## src/rtl/tuner_phy_pkg.sv

```systemverilog
// Shared types for the tuner PHY control path: host commands, engine status codes,
// the controller FSM state and the helpers that map/validate them.
package tuner_phy_pkg;

    typedef enum logic [4:0] {
        CMD_INIT   = 5'd0,
        CMD_SEARCH = 5'd1,
        CMD_LOCK   = 5'd2,
        CMD_UNLOCK = 5'd3,
        CMD_CAL    = 5'd4
    } tuner_cmd_e;

    typedef enum logic [4:0] {
        ST_IDLE   = 5'd0,
        ST_ACTIVE = 5'd1,
        ST_DONE   = 5'd2,
        ST_ERROR  = 5'd3
    } tuner_state_e;

    typedef enum logic [4:0] {
        SEARCH_IDLE  = 5'd0,
        SEARCH_BUSY  = 5'd1,
        SEARCH_DONE  = 5'd2,
        SEARCH_ERROR = 5'd3,
        SEARCH_INTR  = 5'd4
    } tuner_phy_search_state_e;

    typedef enum logic [4:0] {
        LOCK_IDLE  = 5'd0,
        LOCK_ACQ   = 5'd1,
        LOCK_TRACK = 5'd2,
        LOCK_ERROR = 5'd3,
        LOCK_INTR  = 5'd4
    } tuner_phy_lock_state_e;

    typedef enum logic [2:0] {
        C_IDLE   = 3'd0,
        C_SEARCH = 3'd1,
        C_SDONE  = 3'd2,
        C_LOCK   = 3'd3,
        C_TRACK  = 3'd4,
        C_ERROR  = 3'd5
    } tuner_ctrl_state_e;

    function automatic tuner_state_e ctrl_to_tuner_state(input tuner_ctrl_state_e st);
        case (st)
            C_IDLE:           return ST_IDLE;
            C_SEARCH, C_LOCK: return ST_ACTIVE;
            C_SDONE, C_TRACK: return ST_DONE;
            default:          return ST_ERROR;
        endcase
    endfunction

    function automatic logic is_cmd_legal(input tuner_ctrl_state_e st, input tuner_cmd_e cmd);
        case (cmd)
            CMD_INIT:   return st inside {C_IDLE, C_SDONE, C_TRACK, C_ERROR};
            CMD_SEARCH: return st inside {C_IDLE, C_SDONE};
            CMD_LOCK:   return st == C_SDONE;
            CMD_UNLOCK: return st == C_TRACK;
            default:    return 1'b0;
        endcase
    endfunction

endpackage

```

## src/rtl/tuner_ctrl_timer.sv

```systemverilog
// Per-attempt watchdog: clear/enable saturating up-counter, timeout flag at TIMEOUT_CYCLES-1.
module tuner_ctrl_timer #(
    parameter int TIMEOUT_CYCLES = 4096
) (
    input  logic clk,
    input  logic rst,
    input  logic clr,
    input  logic en,
    output logic timeout
);
    localparam int TMR_W = $clog2(TIMEOUT_CYCLES);
    localparam logic [TMR_W-1:0] TC = TMR_W'(TIMEOUT_CYCLES - 1);

    logic [TMR_W-1:0] cnt;

    always_ff @(posedge clk) begin
        if (rst || clr) begin
            cnt <= '0;
        end else if (en && cnt != TC) begin
            cnt <= cnt + 1'b1;
        end
    end

    assign timeout = (cnt == TC);

endmodule

```

## src/rtl/tuner_phy_ctrl_seq.sv

```systemverilog
// Host-facing sequencer for one ring tuner PHY: command decode, engine start/stop, timeout and retry.
// Build option TUNER_CTRL_AUTO_RELOCK_EN: lock loss in C_TRACK re-runs search then lock instead of erroring.
//
// state    | meaning
// C_IDLE   | nothing running, waiting for SEARCH
// C_SEARCH | search engine running under the timer
// C_SDONE  | search result held, LOCK or another SEARCH allowed
// C_LOCK   | lock engine acquiring under the timer
// C_TRACK  | lock engine tracking
// C_ERROR  | retries exhausted or lock lost, only INIT leaves
module tuner_phy_ctrl_seq
    import tuner_phy_pkg::*;
#(
    parameter  int TIMEOUT_CYCLES = 4096,
    parameter  int MAX_RETRY      = 3,
    localparam int RTY_W          = (MAX_RETRY > 0) ? $clog2(MAX_RETRY + 1) : 1
) (
    input  logic             clk,
    input  logic             rst,
    input  logic             i_cmd_valid,
    input  logic [4:0]       i_cmd,
    output logic             o_cmd_ready,
    output logic             o_cmd_illegal,
    output logic             o_search_start,
    input  logic [4:0]       i_search_state,
    output logic             o_lock_start,
    output logic             o_lock_stop,
    input  logic [4:0]       i_lock_state,
    output logic [4:0]       o_state,
    output logic [4:0]       o_last_cmd,
    output logic [RTY_W-1:0] o_retry_cnt
);
    localparam logic [RTY_W-1:0] RETRY_MAX = RTY_W'(MAX_RETRY);

    tuner_ctrl_state_e       state;
    tuner_cmd_e              cmd;
    tuner_phy_search_state_e s_st;
    tuner_phy_lock_state_e   l_st;
    logic                    relock;
    logic                    accept;
    logic                    cmd_legal;
    logic                    active;
    logic                    eng_done;
    logic                    eng_fail;
    logic                    attempt_fail;
    logic                    lock_loss;
    logic                    tmr_clr;
    logic                    tmr_timeout;

    assign cmd       = tuner_cmd_e'(i_cmd);
    assign s_st      = tuner_phy_search_state_e'(i_search_state);
    assign l_st      = tuner_phy_lock_state_e'(i_lock_state);
    assign accept    = i_cmd_valid && o_cmd_ready;
    assign cmd_legal = is_cmd_legal(state, cmd);
    assign active    = (state == C_SEARCH) || (state == C_LOCK);

    assign eng_done = ((state == C_SEARCH) && (s_st == SEARCH_DONE)) ||
                      ((state == C_LOCK)   && (l_st == LOCK_TRACK));
    assign eng_fail = ((state == C_SEARCH) && (s_st == SEARCH_ERROR || s_st == SEARCH_INTR)) ||
                      ((state == C_LOCK)   && (l_st == LOCK_ERROR   || l_st == LOCK_INTR));
    // A completing engine beats a timeout landing on the same cycle.
    assign attempt_fail = active && !eng_done && (eng_fail || tmr_timeout);
    assign lock_loss    = (state == C_TRACK) && (l_st == LOCK_ERROR);

    // Timer restarts on the same edge that issues any start pulse, so it reads 0 in the pulse cycle.
    assign tmr_clr = !active || eng_done || attempt_fail;

    tuner_ctrl_timer #(
        .TIMEOUT_CYCLES(TIMEOUT_CYCLES)
    ) u_timer (
        .clk     (clk),
        .rst     (rst),
        .clr     (tmr_clr),
        .en      (active),
        .timeout (tmr_timeout)
    );

    always_ff @(posedge clk) begin
        if (rst) begin
            state          <= C_IDLE;
            o_state        <= ST_IDLE;
            o_cmd_ready    <= 1'b1;
            o_last_cmd     <= CMD_INIT;
            o_retry_cnt    <= '0;
            relock         <= 1'b0;
            o_cmd_illegal  <= 1'b0;
            o_search_start <= 1'b0;
            o_lock_start   <= 1'b0;
            o_lock_stop    <= 1'b0;
        end else begin
            o_cmd_illegal  <= 1'b0;
            o_search_start <= 1'b0;
            o_lock_start   <= 1'b0;
            o_lock_stop    <= 1'b0;
            if (accept) begin
                if (!cmd_legal) begin
                    o_cmd_illegal <= 1'b1;
                end else begin
                    o_last_cmd <= cmd;
                    case (cmd)
                        CMD_INIT: begin
                            state       <= C_IDLE;
                            o_state     <= ctrl_to_tuner_state(C_IDLE);
                            o_cmd_ready <= 1'b1;
                            o_retry_cnt <= '0;
                            relock      <= 1'b0;
                            o_lock_stop <= (state == C_TRACK);
                        end
                        CMD_SEARCH: begin
                            state          <= C_SEARCH;
                            o_state        <= ctrl_to_tuner_state(C_SEARCH);
                            o_cmd_ready    <= 1'b0;
                            o_search_start <= 1'b1;
                        end
                        CMD_LOCK: begin
                            state        <= C_LOCK;
                            o_state      <= ctrl_to_tuner_state(C_LOCK);
                            o_cmd_ready  <= 1'b0;
                            o_lock_start <= 1'b1;
                        end
                        CMD_UNLOCK: begin
                            state       <= C_SDONE;
                            o_state     <= ctrl_to_tuner_state(C_SDONE);
                            o_cmd_ready <= 1'b1;
                            o_lock_stop <= 1'b1;
                        end
                        default: ;
                    endcase
                end
            end else if (attempt_fail) begin
                if (o_retry_cnt < RETRY_MAX) begin
                    o_retry_cnt    <= o_retry_cnt + 1'b1;
                    o_search_start <= (state == C_SEARCH);
                    o_lock_start   <= (state == C_LOCK);
                end else begin
                    state       <= C_ERROR;
                    o_state     <= ctrl_to_tuner_state(C_ERROR);
                    o_cmd_ready <= 1'b1;
                    relock      <= 1'b0;
                end
            end else if (eng_done) begin
                o_retry_cnt <= '0;
                if (state == C_LOCK) begin
                    state       <= C_TRACK;
                    o_state     <= ctrl_to_tuner_state(C_TRACK);
                    o_cmd_ready <= 1'b1;
                    relock      <= 1'b0;
                end else if (relock) begin
                    state        <= C_LOCK;
                    o_state      <= ctrl_to_tuner_state(C_LOCK);
                    o_cmd_ready  <= 1'b0;
                    o_lock_start <= 1'b1;
                end else begin
                    state       <= C_SDONE;
                    o_state     <= ctrl_to_tuner_state(C_SDONE);
                    o_cmd_ready <= 1'b1;
                end
            end else if (lock_loss) begin
`ifdef TUNER_CTRL_AUTO_RELOCK_EN
                state          <= C_SEARCH;
                o_state        <= ctrl_to_tuner_state(C_SEARCH);
                o_cmd_ready    <= 1'b0;
                o_search_start <= 1'b1;
                relock         <= 1'b1;
`else
                state       <= C_ERROR;
                o_state     <= ctrl_to_tuner_state(C_ERROR);
                o_cmd_ready <= 1'b1;
`endif
            end
        end
    end

endmodule

```

## config.mk

```make
export PLATFORM = ihp-sg13g2
export DESIGN_NAME = tuner_phy_ctrl_seq
export DESIGN_NICKNAME = d
export VERILOG_FILES = /design/src/rtl/tuner_phy_pkg.sv /design/src/rtl/tuner_ctrl_timer.sv /design/src/rtl/tuner_phy_ctrl_seq.sv
export SDC_FILE = /design/constraint.sdc
export NUM_CORES = 1
export LEC_CHECK = 0
export ABC_AREA = 1
export BUFFER_PORTS_ARGS = -buffer_cell sg13g2_buf_2
export CORE_MARGIN = 18
export CORE_UTILIZATION = 40
export DETAILED_ROUTE_END_ITERATION = 6
export SYNTH_ARGS = -nofsm -noshare
export SYNTH_HDL_FRONTEND = slang
export SYNTH_SLANG_ARGS = --single-unit
```

## constraint.sdc

```tcl
create_clock -name clk -period 1.4 [get_ports clk]
set_clock_uncertainty 0.2 [all_clocks]
set_input_delay 0.14 -clock clk [delete_from_list [all_inputs] [get_ports clk]]
set_output_delay 0.14 -clock clk [all_outputs]
set_load 0.01 [all_outputs]
```

==> metrics.md, run 1 <==
| Metric | Value |
|---|---|
| FMAX | 0.655 GHz |
| Multi-input combinational cell area | roughly 1400 µm² |
| Setup-failing EPs final | 10 |
| First DRT Iteration DRCs | 80 |
| Initial core utilization | 0.411 |
| Critical path required time | 1.28 ns |
| Netlist cell types | 28 |
| Metal4 usage | 0.00328 |
| # IOs | 35 |
| N_diodes | 0 |
| CTS Sinks | 28 |
| Syn Area/Cell | 13.8 µm² |
| First-pass GRT wire length | 8750 µm |
| Clk Latency, worst-skew pair | 0.20 ns |
| DRT antenna net count | 0 |
| Crit path largest cell delay | 0.20 ns |
| Final #Nets | 346 |
| Worst-path fanout max | 5 |
| CP delay by family, top | simple AND/OR/NAND/NOR gates |
| Ratio of final minimum period to clock period | 1.09 |
| RSZ-0062 raised after global routing | yes |
| FILL cells | 435 |
| Pin count of the biggest net entering global routing | 8 |
| Metal3 usage | 0.0857 |
| TritonCTS clock tree | done |
| Root Buffer Master | buf_4 |
| Leakage | 0.201 µW |
| Actual slew at the worst max-slew pin | 0.204 ns |
| Synth Instances | 209 |
| Core area | 7030 µm² |
| CP Cell Sequence | nand3_1, nor2_2, nand4_1, buf_2, nand2_2, nand4_1, nand3_1, buf_2, nand2_1, a21oi_2 |
| Share of layout cells above drive strength 1 | 0.282 |
| Setup WS post-layout | -0.127 ns |
| Peak supply drop | around 5200 µV |
| Slew margin rel. | 0.919 |
| Outcome | finished, violations left |
| Final core utilization | 0.566 |
| Post-synth top area cell | dfrbpq_1 |
| Critical Path AT | between 1 and 1.5 ns |
| H-Tree Depth | 2 |
| CP Class | reg2reg |
| Flops & latches, synth | 28 |
| Slowest cell on the critical path | dfrbpq_2 |
| WL final | 5700 µm |
| Synth top area cells | dfrbpq_1, nor2_1, nand2_1, nand3_1, inv_1 |
| PwrDens | 400 nW/µm² |
| Buffers on Ports | 31 |
| DIE AREA | 14600 µm² |
| Vias in the first global route | 1613 |
| Post-DR wirelength/cell | 17.5 µm |
| Post-route setup TNS | -0.869 ns |
| Area grow syn2layout | 37.9% |
| Register area share after synthesis | 0.475 |
| Global-route usage over all layers | 0.0532 |
| Number of max-cap violations | 0 |
| Mapped Area | 2880 µm² |
| Hold Vio Cnt, Final | 0 |
| Top cell type's share of synthesized area | 0.475 |
| Most frequent cells in the layout | buf_1, buf_2, tiehi, nor2_1, dfrbpq_1 |
| Final min period | between 1.5 and 2 ns |
| Initial antenna violation count | 0 |
| Vias | 1596 |
| Grt total ovfl | 0 |
| Via-per-instance ratio | about 5 |
| Final Max Slew Viols | 0 |
| Failing checks | negative setup slack |
| DP HPWL | 4430 µm |
| CP endpoint kind | flop |
| Die Y | between 100 and 150 µm |
| Chip Width | roughly 120 µm |
| Row cnt | 22 |
| TritonRoute pass-1 iters | 4 |
| YS warnings | 1 |
| Max-fanout violation count | 0 |
| Total CTS buffers | 5 |
| CTS max path bufs | 2 |
| Final GP Congestion | 0.502 |
| Commonest non-fill, non-tap cell in the layout | buf_1 |
| Worst-path clk slew | roughly 0.05 ns |
| GR peak layer | Metal2 |
| Crit path buf inv count | 2 |
| Metal2 Use GR | 0.129 |
| Number of tapcells | 0 |
| DRC | 0 |
| Startpoint class of the critical path | flop |
| Register area | 1380 µm² |
| Worst Hold Class | in2reg |
==> worst register-to-register path, delay by kind of cell (launching register included) <==
kind	cells	stage delay (ns)
flip-flops	1	0.20
AND/OR/NAND/NOR	7	0.71
AO/OA/AOI/OAI	1	0.06
buffers and inverters	2	0.24
==> per-stage QoR <==
step	setup WS [ns]	instances	hold slack [ns]	total power (µW)	cell area (µm²)
global placement	-0.0691	304	0.0747	1290	3640
finish	-0.127	326	0.0255	1590	3980
global route	-0.236	326	0.0240	1650	3980
CTS	-0.0506	321	0.0171	1590	3840
detailed placement	-0.0522	304	0.0779	1290	3640
floorplan	0.0473	238	-0.0101	1220	3100
==> layout make-up <==
cell class	count	share of cell area
Inverter	28	0.0429
Sequential cell	28	0.347
Multi-Input combinational cell	144	0.343
Timing Repair Buffer	90	0.192
Clock buffer	5	0.0182
Tie cell	31	0.0565
==> layer usage <==
metal	vias up	routed length, µm
Metal4	0	123
Metal1	903	-
Metal5	-	0
Metal2	676	3140
Metal3	17	2440
==> kinds of logic (layout without fill, tap and decap cells) <==
family / Yosys count / count (layout) / share of synthesized area
and+or+nand+nor: 119 / 119 / 0.358
DFF: 28 / 28 / 0.475
AOI/OAI and AO/OA: 25 / 25 / 0.0849
other: 2 / 31 / 0.00503
buffers and inverters: 35 / 123 / 0.0761
==> cell usage after synthesis, drive strengths merged <==
library cell  count
nand4             3
a22oi             1
nor4              2
nor2             35
tielo             1
dfrbpq           28
tiehi             1
or2               2
inv              28
nand2b            3
o21ai            11
buf               7
a221oi            2
nor3             15
and2              2
a21oi            11
and3              4
nand3b            1
nor2b             7
nand2            29
nand3            16
==> final timing paths <==
path / start / to / slack, ns / cells past startpoint
setup / recovery: u_timer.cnt[9] / state[2] / -0.13 / 10
hold reg to reg: o_last_cmd[2] / o_last_cmd[2] / 0.08 / 1
hold / removal: i_cmd_valid / o_retry_cnt[0] / 0.03 / 4
setup reg to reg: u_timer.cnt[9] / state[2] / -0.13 / 10
==> report_power, final <==
| group | switching [µW] | internal, µW | total [µW] |
|---|---|---|---|
| clock | 160 | 132 | 292 |
| combinational | 110 | 77.7 | 188 |
| sequential | 8.87 | 1100 | 1110 |
| total | 279 | 1310 | 1590 |
==> timing repair <==
action,4_1_cts,5_1_grt
pin swaps,10,14
hold endpoints to repair,7,0
setup buffers,10,7
endpoints found under the setup margin,11,24
resized for setup,4,33
hold buffers,3,0
==> registers in the layout (all words and copies together), names as in the netlist <==
signal and count:
u_timer.cnt 12, o_last_cmd 5, state 3, o_retry_cnt 2
o_cmd_illegal 1, o_cmd_ready 1, o_lock_start 1, o_lock_stop 1
o_search_start 1, o_state 1
No activity file was read; power rests on OpenSTA's default activity.
==> run 2, diff against run 1 <==
--- a/config.mk
+++ b/config.mk
@@ -10,6 +10,7 @@
 export CORE_MARGIN = 18
 export CORE_UTILIZATION = 40
 export DETAILED_ROUTE_END_ITERATION = 6
+export PLACE_DENSITY = 0.69
 export SYNTH_ARGS = -nofsm -noshare
 export SYNTH_HDL_FRONTEND = slang
 export SYNTH_SLANG_ARGS = --single-unit
==> run 2 against run 1 <==
Compared with the run above:
- the flow still finishes with violations (negative setup slack)
- utilization is 0.85 points higher
- maximum frequency is 3.8% higher
- critical endpoint is now state[0]
- first-iteration DRC count is 21% lower
- power is 0.75% higher
- largest cell class is now multi-input gates
==> metrics.md, run 2 (synthesis gave the netlist of run 1 again) <==
| Metric | Value |
|---|---|
| Outcome | finished, violations left |
| Failing checks | negative setup slack |
| Total CTS buffers | 5 (unchanged) |
| Ratio of final minimum period to clock period | 1.05 (-0.0395) |
| Peak supply drop | 7540 µV (+45%) |
| Grt total ovfl | 0 (unchanged) |
| CP endpoint kind | flop |
| Pin count of the biggest net entering global routing | 8 (unchanged) |
| CP Class | reg2reg |
| Top flop regs | u_timer.cnt: 12 flops, o_last_cmd: 5 flops, state: 3 flops |
| # IOs | 35 (unchanged) |
| Net Sw Frac | 0.176 (+0.00119) |
| Worst-path clk slew | 0.05 ns (about the same) |
| FMAX | 0.680 GHz (+3.8%) |
| DRC | 0 (unchanged) |
| Final GP Congestion | 0.502 (about the same) |
| Vias in the first global route | 1579 (-2.1%) |
| Die Y | 121 µm (unchanged) |
| DRT antenna net count | 0 (unchanged) |
| Int Power | 1320 µW (+0.61%) |
| Switching pwr | 283 µW (+1.4%) |
| Worst-path fanout max | 5 (unchanged) |
| TritonRoute pass-1 iters | 4 (unchanged) |
| Area grow syn2layout | 40.0% |
| Actual slew at the worst max-slew pin | 0.183 ns (-0.0212 ns) |
| TritonCTS clock tree | done |
| Initial core utilization | 0.411 (unchanged) |
| Critical Path AT | 1.34 ns (-0.06 ns) |
| Global-route usage over all layers | 0.0521 (-0.00114) |
| Clk Latency, worst-skew pair | 0.19 ns (about the same) |
| Setup-failing EPs final | 11 (+1) |
| Slew margin rel. | 0.927 (+0.00845) |
| Vias | 1626 (+1.9%) |
| Fin cells | 328 (+0.61%) |
| Inst Count DP | 306 (+0.66%) |
| H-Tree Depth | 2 (unchanged) |
| Initial antenna violation count | 0 (unchanged) |
| Final Max Slew Viols | 0 (unchanged) |
| Seq pwr share | 0.694 (-0.004) |
| PwrDens | 397 nW/µm² (-0.74%) |
| Startpoint class of the critical path | flop |
| Buffers on Ports | 31 (unchanged) |
| Root Buffer Master | buf_4 |
| First-pass GRT wire length | 8650 µm (-1.1%) |
| Row cnt | 22 (unchanged) |
| Hold Vio Cnt, Final | 0 (unchanged) |
| Final #Nets | 348 (+0.58%) |
| WL final | 5760 µm (+1.0%) |
| CTS Sinks | 28 (unchanged) |
| Setup WS post-layout | -0.0716 ns (+0.0552 ns) |
| Largest register FFs | 12 (unchanged) |
| Comb pwr share | 0.125 (+0.007) |
| Clock share of power | 0.181 (-0.003) |
| Commonest non-fill, non-tap cell in the layout | buf_1 |
| Register name with the most flops | u_timer.cnt |
| DIE AREA | 14600 µm² (unchanged) |
| N_diodes | 0 (unchanged) |
| Chip Width | 121 µm (unchanged) |
| Share of layout cells above drive strength 1 | 0.280 (-0.00172) |
| Max-fanout violation count | 0 (unchanged) |
| First DRT Iteration DRCs | 63 (-21%) |
| Most frequent cells in the layout | buf_1, buf_2, tiehi, dfrbpq_1, nor2_1 |
| CTS max path bufs | 2 (unchanged) |
| Via-per-instance ratio | 4.96 (+1.3%) |
| Post-route setup TNS | -0.485 ns (+0.384 ns) |
| Critical path required time | 1.27 ns (about the same) |
| Leakage | 0.204 µW (+1.6%) |
| DP HPWL | 4440 µm (+0.36%) |
| Post-DR wirelength/cell | 17.6 µm (+0.40%) |
| RSZ-0062 raised after global routing | yes |
| Final min period | 1.47 ns (-0.0552 ns) |
| Core area | 7030 µm² (unchanged) |
| Number of tapcells | 0 (unchanged) |
| Worst Hold Class | in2reg |
| Number of max-cap violations | 0 (unchanged) |
==> run 2: cell count changes in the layout (fill, tap and decap cells not counted), sizes merged <==
cell and change:
buf +3, dlygate4sd3 -1
==> run 2: path summary, 6_finish.rpt <==
kind / start / endpoint / slack [ns] / cells past startpoint
setup / recovery: state[0] / state[0] / -0.07 / 12
hold reg to reg: o_last_cmd[4] / o_last_cmd[4] / 0.08 / 1
hold / removal: i_cmd[0] / o_last_cmd[0] / 0.02 / 4
setup reg to reg: state[0] / state[0] / -0.07 / 12
==> run 2: stage by stage <==
step           worst slack, ns   util  hold WS, ns  power (µW)  area (µm²)
3_5_place_dp           -0.0242  0.520       0.0786        1290        3650
6_report               -0.0716  0.575       0.0201        1600        4040
2_1_floorplan           0.0473      -      -0.0101        1220        3100
5_1_grt                 -0.166  0.575       0.0235        1670        4040
4_1_cts                -0.0365  0.543      0.00661        1590        3820
3_3_place_gp          -0.00351  0.520       0.0747        1290        3650
==> run 2: repair_timing <==
action / 4_1_cts / 5_1_grt
endpoints found under the hold margin: 6 / 0
hold buffers: 2 / 0
pin swaps: 7 / 16
resized for setup: 6 / 35
setup buffers: 6 / 11
setup endpoints to repair: 8 / 26
==> run 2: power groups by stage <==
stage	clock network, µW	logic [µW]	registers, µW
global placement	0	163	1130
CTS	302	178	1110
floorplan	0	90.9	1130
finish	291	201	1110
detailed placement	0	165	1130
global route	339	222	1110
==> run 2: metal layers <==
| layer | wire, µm | GRT usage |
|---|---|---|
| Metal5 | 7 | 0 |
| Metal2 | 3220 | 0.131 |
| Metal3 | 2400 | 0.0832 |
| Metal4 | 134 | 0 |
==> run 2: critical path: stages, from the launching register on <==
cell and delay [ns]:
dfrbpq_2 0.21, inv_4 0.03, nor2_2 0.12, buf_1 0.12, nand2_2 0.07, nor2_2 0.09, nand2_2 0.08, nand3_1 0.06
nand3_1 0.10, buf_2 0.12, nand2_1 0.04, nand2_1 0.05, nor2_1 0.06
==> run 2: final cells by class <==
cell class	instances	area, µm²
flip-flops and latches	28	1380
inverters	28	172
repair buffers	92	804
tie cells	31	225
fillers	398	2990
clock buffers	5	72.6
multi-input cells	144	1390
==> run 3, diff against run 2 <==
--- a/config.mk
+++ b/config.mk
@@ -11,6 +11,7 @@
 export CORE_UTILIZATION = 40
 export DETAILED_ROUTE_END_ITERATION = 6
 export PLACE_DENSITY = 0.69
+export SKIP_LAST_GASP = 1
 export SYNTH_ARGS = -nofsm -noshare
 export SYNTH_HDL_FRONTEND = slang
 export SYNTH_SLANG_ARGS = --single-unit
==> run 3 against run 2 <==
Compared with the run above:
- the flow still finishes with violations (negative setup slack)
- hold slack hardly changed
- via count is 1.1% lower
- sequential share of layout area is 0.29 points higher
- maximum frequency is 0.43% higher
- clock power hardly changed
- sequential power hardly changed
- global-route usage stayed put
- flip-flop and latch count stayed put
- die area stayed put
- critical path type unchanged
==> metrics.md, run 3 (synthesis gave the netlist of run 1 again) <==
| Metric | Value |
|---|---|
| Register name with the most flops | u_timer.cnt |
| Ratio of final minimum period to clock period | 1.05 (-0.00447) |
| First-pass GRT wire length | 8650 µm (unchanged) |
| Final min period | 1.47 ns (-0.00625 ns) |
| FILL cells | 400 (+0.50%) |
| Number of max-cap violations | 0 (unchanged) |
| Post-DR wirelength/cell | 17.2 µm (-2.1%) |
| Multi-input combinational cell area | 1360 µm² (-2.4%) |
| Final core utilization | 0.570 (-0.00491) |
| Worst Hold Class | in2reg |
| Failing checks | negative setup slack |
| Register area | 1380 µm² (unchanged) |
| Largest register FFs | 12 (unchanged) |
| Grt total ovfl | 0 (unchanged) |
| Area grow syn2layout | 38.8% |
| Worst-path clk slew | 0.05 ns (about the same) |
| Vias in the first global route | 1579 (unchanged) |
| TritonRoute pass-1 iters | 4 (unchanged) |
| Startpoint class of the critical path | flop |
| CTS max path bufs | 2 (unchanged) |
| Global-route usage over all layers | 0.0521 (unchanged) |
| WL final | 5640 µm (-2.1%) |
| Pin count of the biggest net entering global routing | 8 (unchanged) |
| Peak supply drop | 7560 µV (+0.23%) |
| Via-per-instance ratio | 4.90 (-1.1%) |
| CP Class | reg2reg |
| CP endpoint kind | flop |
| Hold Vio Cnt, Final | 0 (unchanged) |
| Vias | 1608 (-1.1%) |
| Metal3 usage | 0.0832 (unchanged) |
| TritonCTS clock tree | done |
| Metal4 usage | 0 (unchanged) |
| FMAX | 0.682 GHz (+0.43%) |
| Chip Width | 121 µm (unchanged) |
| H-Tree Depth | 2 (unchanged) |
| DRC | 0 (unchanged) |
| DIE AREA | 14600 µm² (unchanged) |
| Setup WS post-layout | -0.0653 ns (+0.00625 ns) |
| Total CTS buffers | 5 (unchanged) |
| Commonest non-fill, non-tap cell in the layout | buf_1 |
| CP delay by family, top | simple AND/OR/NAND/NOR gates |
| Critical Path AT | 1.34 ns (about the same) |
| Setup-failing EPs final | 12 (+1) |
| DRT antenna net count | 0 (unchanged) |
| Final #Nets | 348 (unchanged) |
| Crit path largest cell delay | 0.21 ns (about the same) |
| Root Buffer Master | buf_4 |
| FF-to-FF setup slack | -0.07 ns (about the same) |
| Hold path cells | 4 (unchanged) |
| PwrDens | 401 nW/µm² (+0.90%) |
| Row cnt | 22 (unchanged) |
| Outcome | finished, violations left |
| Clk Latency, worst-skew pair | 0.19 ns (about the same) |
| Actual slew at the worst max-slew pin | 0.183 ns (unchanged) |
| Depth of the worst register-to-register path | 12 (unchanged) |
| Die Y | 121 µm (unchanged) |
| DP HPWL | 4440 µm (unchanged) |
| Initial antenna violation count | 0 (unchanged) |
| Metal2 Use GR | 0.131 (unchanged) |
| GR peak layer | Metal2 |
| Total power | 1610 µW (about the same) |
| Share of layout cells above drive strength 1 | 0.259 (-0.0213) |
| Most frequent cells in the layout | buf_1, buf_2, tiehi, nor2_1, dfrbpq_1 |
| Crit path buf inv count | 3 (unchanged) |
| CTS Sinks | 28 (unchanged) |
| Number of tapcells | 0 (unchanged) |
| N_diodes | 0 (unchanged) |
| Max-fanout violation count | 0 (unchanged) |
| Top flop regs | u_timer.cnt: 12 flops, o_last_cmd: 5 flops, state: 3 flops |
| CP Depth | 12 (unchanged) |
| Critical path required time | 1.27 ns (about the same) |
| # IOs | 35 (unchanged) |
| Initial core utilization | 0.411 (unchanged) |
| Leakage | 0.206 µW (+0.91%) |
| Worst-path fanout max | 5 (unchanged) |
| Slowest cell on the critical path | dfrbpq_2 |
| Final GP Congestion | 0.502 (unchanged) |
| First DRT Iteration DRCs | 84 (+33%) |
| Buffers on Ports | 31 (unchanged) |
| Slew margin rel. | 0.927 (unchanged) |
| Core area | 7030 µm² (unchanged) |
| Final Max Slew Viols | 0 (unchanged) |
| CP Cell Sequence | inv_4, nor2_2, buf_1, nand2_2, nor2_2, nand2_2, nand3_1, nand3_1, buf_2, nand2_1, nand2_1, nor2_1 |
| RSZ-0062 raised after global routing | yes |
## run 3: changes by cell type in the layout (fill, tap and decap cells not counted), moves of 2 or more
cell	delta
nor3_1	+3
nor3_2	-3
nor2_1	+2
nor2_2	-2
## run 3: tightest hold or removal path: cells and delay by family
family,cells,cell delay (ns)
compound gates,1,0.05
buf+inv,3,0.18
## run 3: worst paths after layout
check                start       endpoint
max               state[0]       state[0]
min               i_cmd[0]  o_last_cmd[0]
max reg2reg       state[0]       state[0]
min reg2reg  o_last_cmd[4]  o_last_cmd[4]
## run 3: final cells by class
type,count,share of cell area
flip-flops and latches,28,0.344
multi-input cells,144,0.338
repair buffers,92,0.200
tie cells,31,0.0562
inverters,28,0.0430
clock buffers,5,0.0181
## run 3: per-stage QoR
stage	instances	hold slack [ns]	cell area, µm²	setup TNS, ns	setup slack, ns
finish	328	0.0202	4000	-0.445	-0.0653
global route	328	0.0235	4000	-2.16	-0.166
CTS	319	0.00661	3820	-0.195	-0.0365
detailed placement	306	0.0786	3650	-0.104	-0.0242
global placement	306	0.0747	3650	-0.00351	-0.00351
floorplan	238	-0.0101	3100	0	0.0473
## run 3: per-layer routing
metal,vias up,wire length (µm)
Metal3,27,2380
Metal1,908,-
Metal4,0,147
Metal5,-,0
Metal2,673,3110
## run 3: timing repair
action,in CTS,in global routing
resized for setup,6,28
endpoints found under the hold margin,6,0
setup endpoints to repair,8,26
hold buffers,2,0
setup buffers,6,11
gates cloned,0,0
pin swaps,7,16
## run 3: report_power, final
| group | internal (µW) | switching, µW |
|---|---|---|
| clock | 132 | 161 |
| combinational | 85.7 | 114 |
| sequential | 1100 | 9.51 |
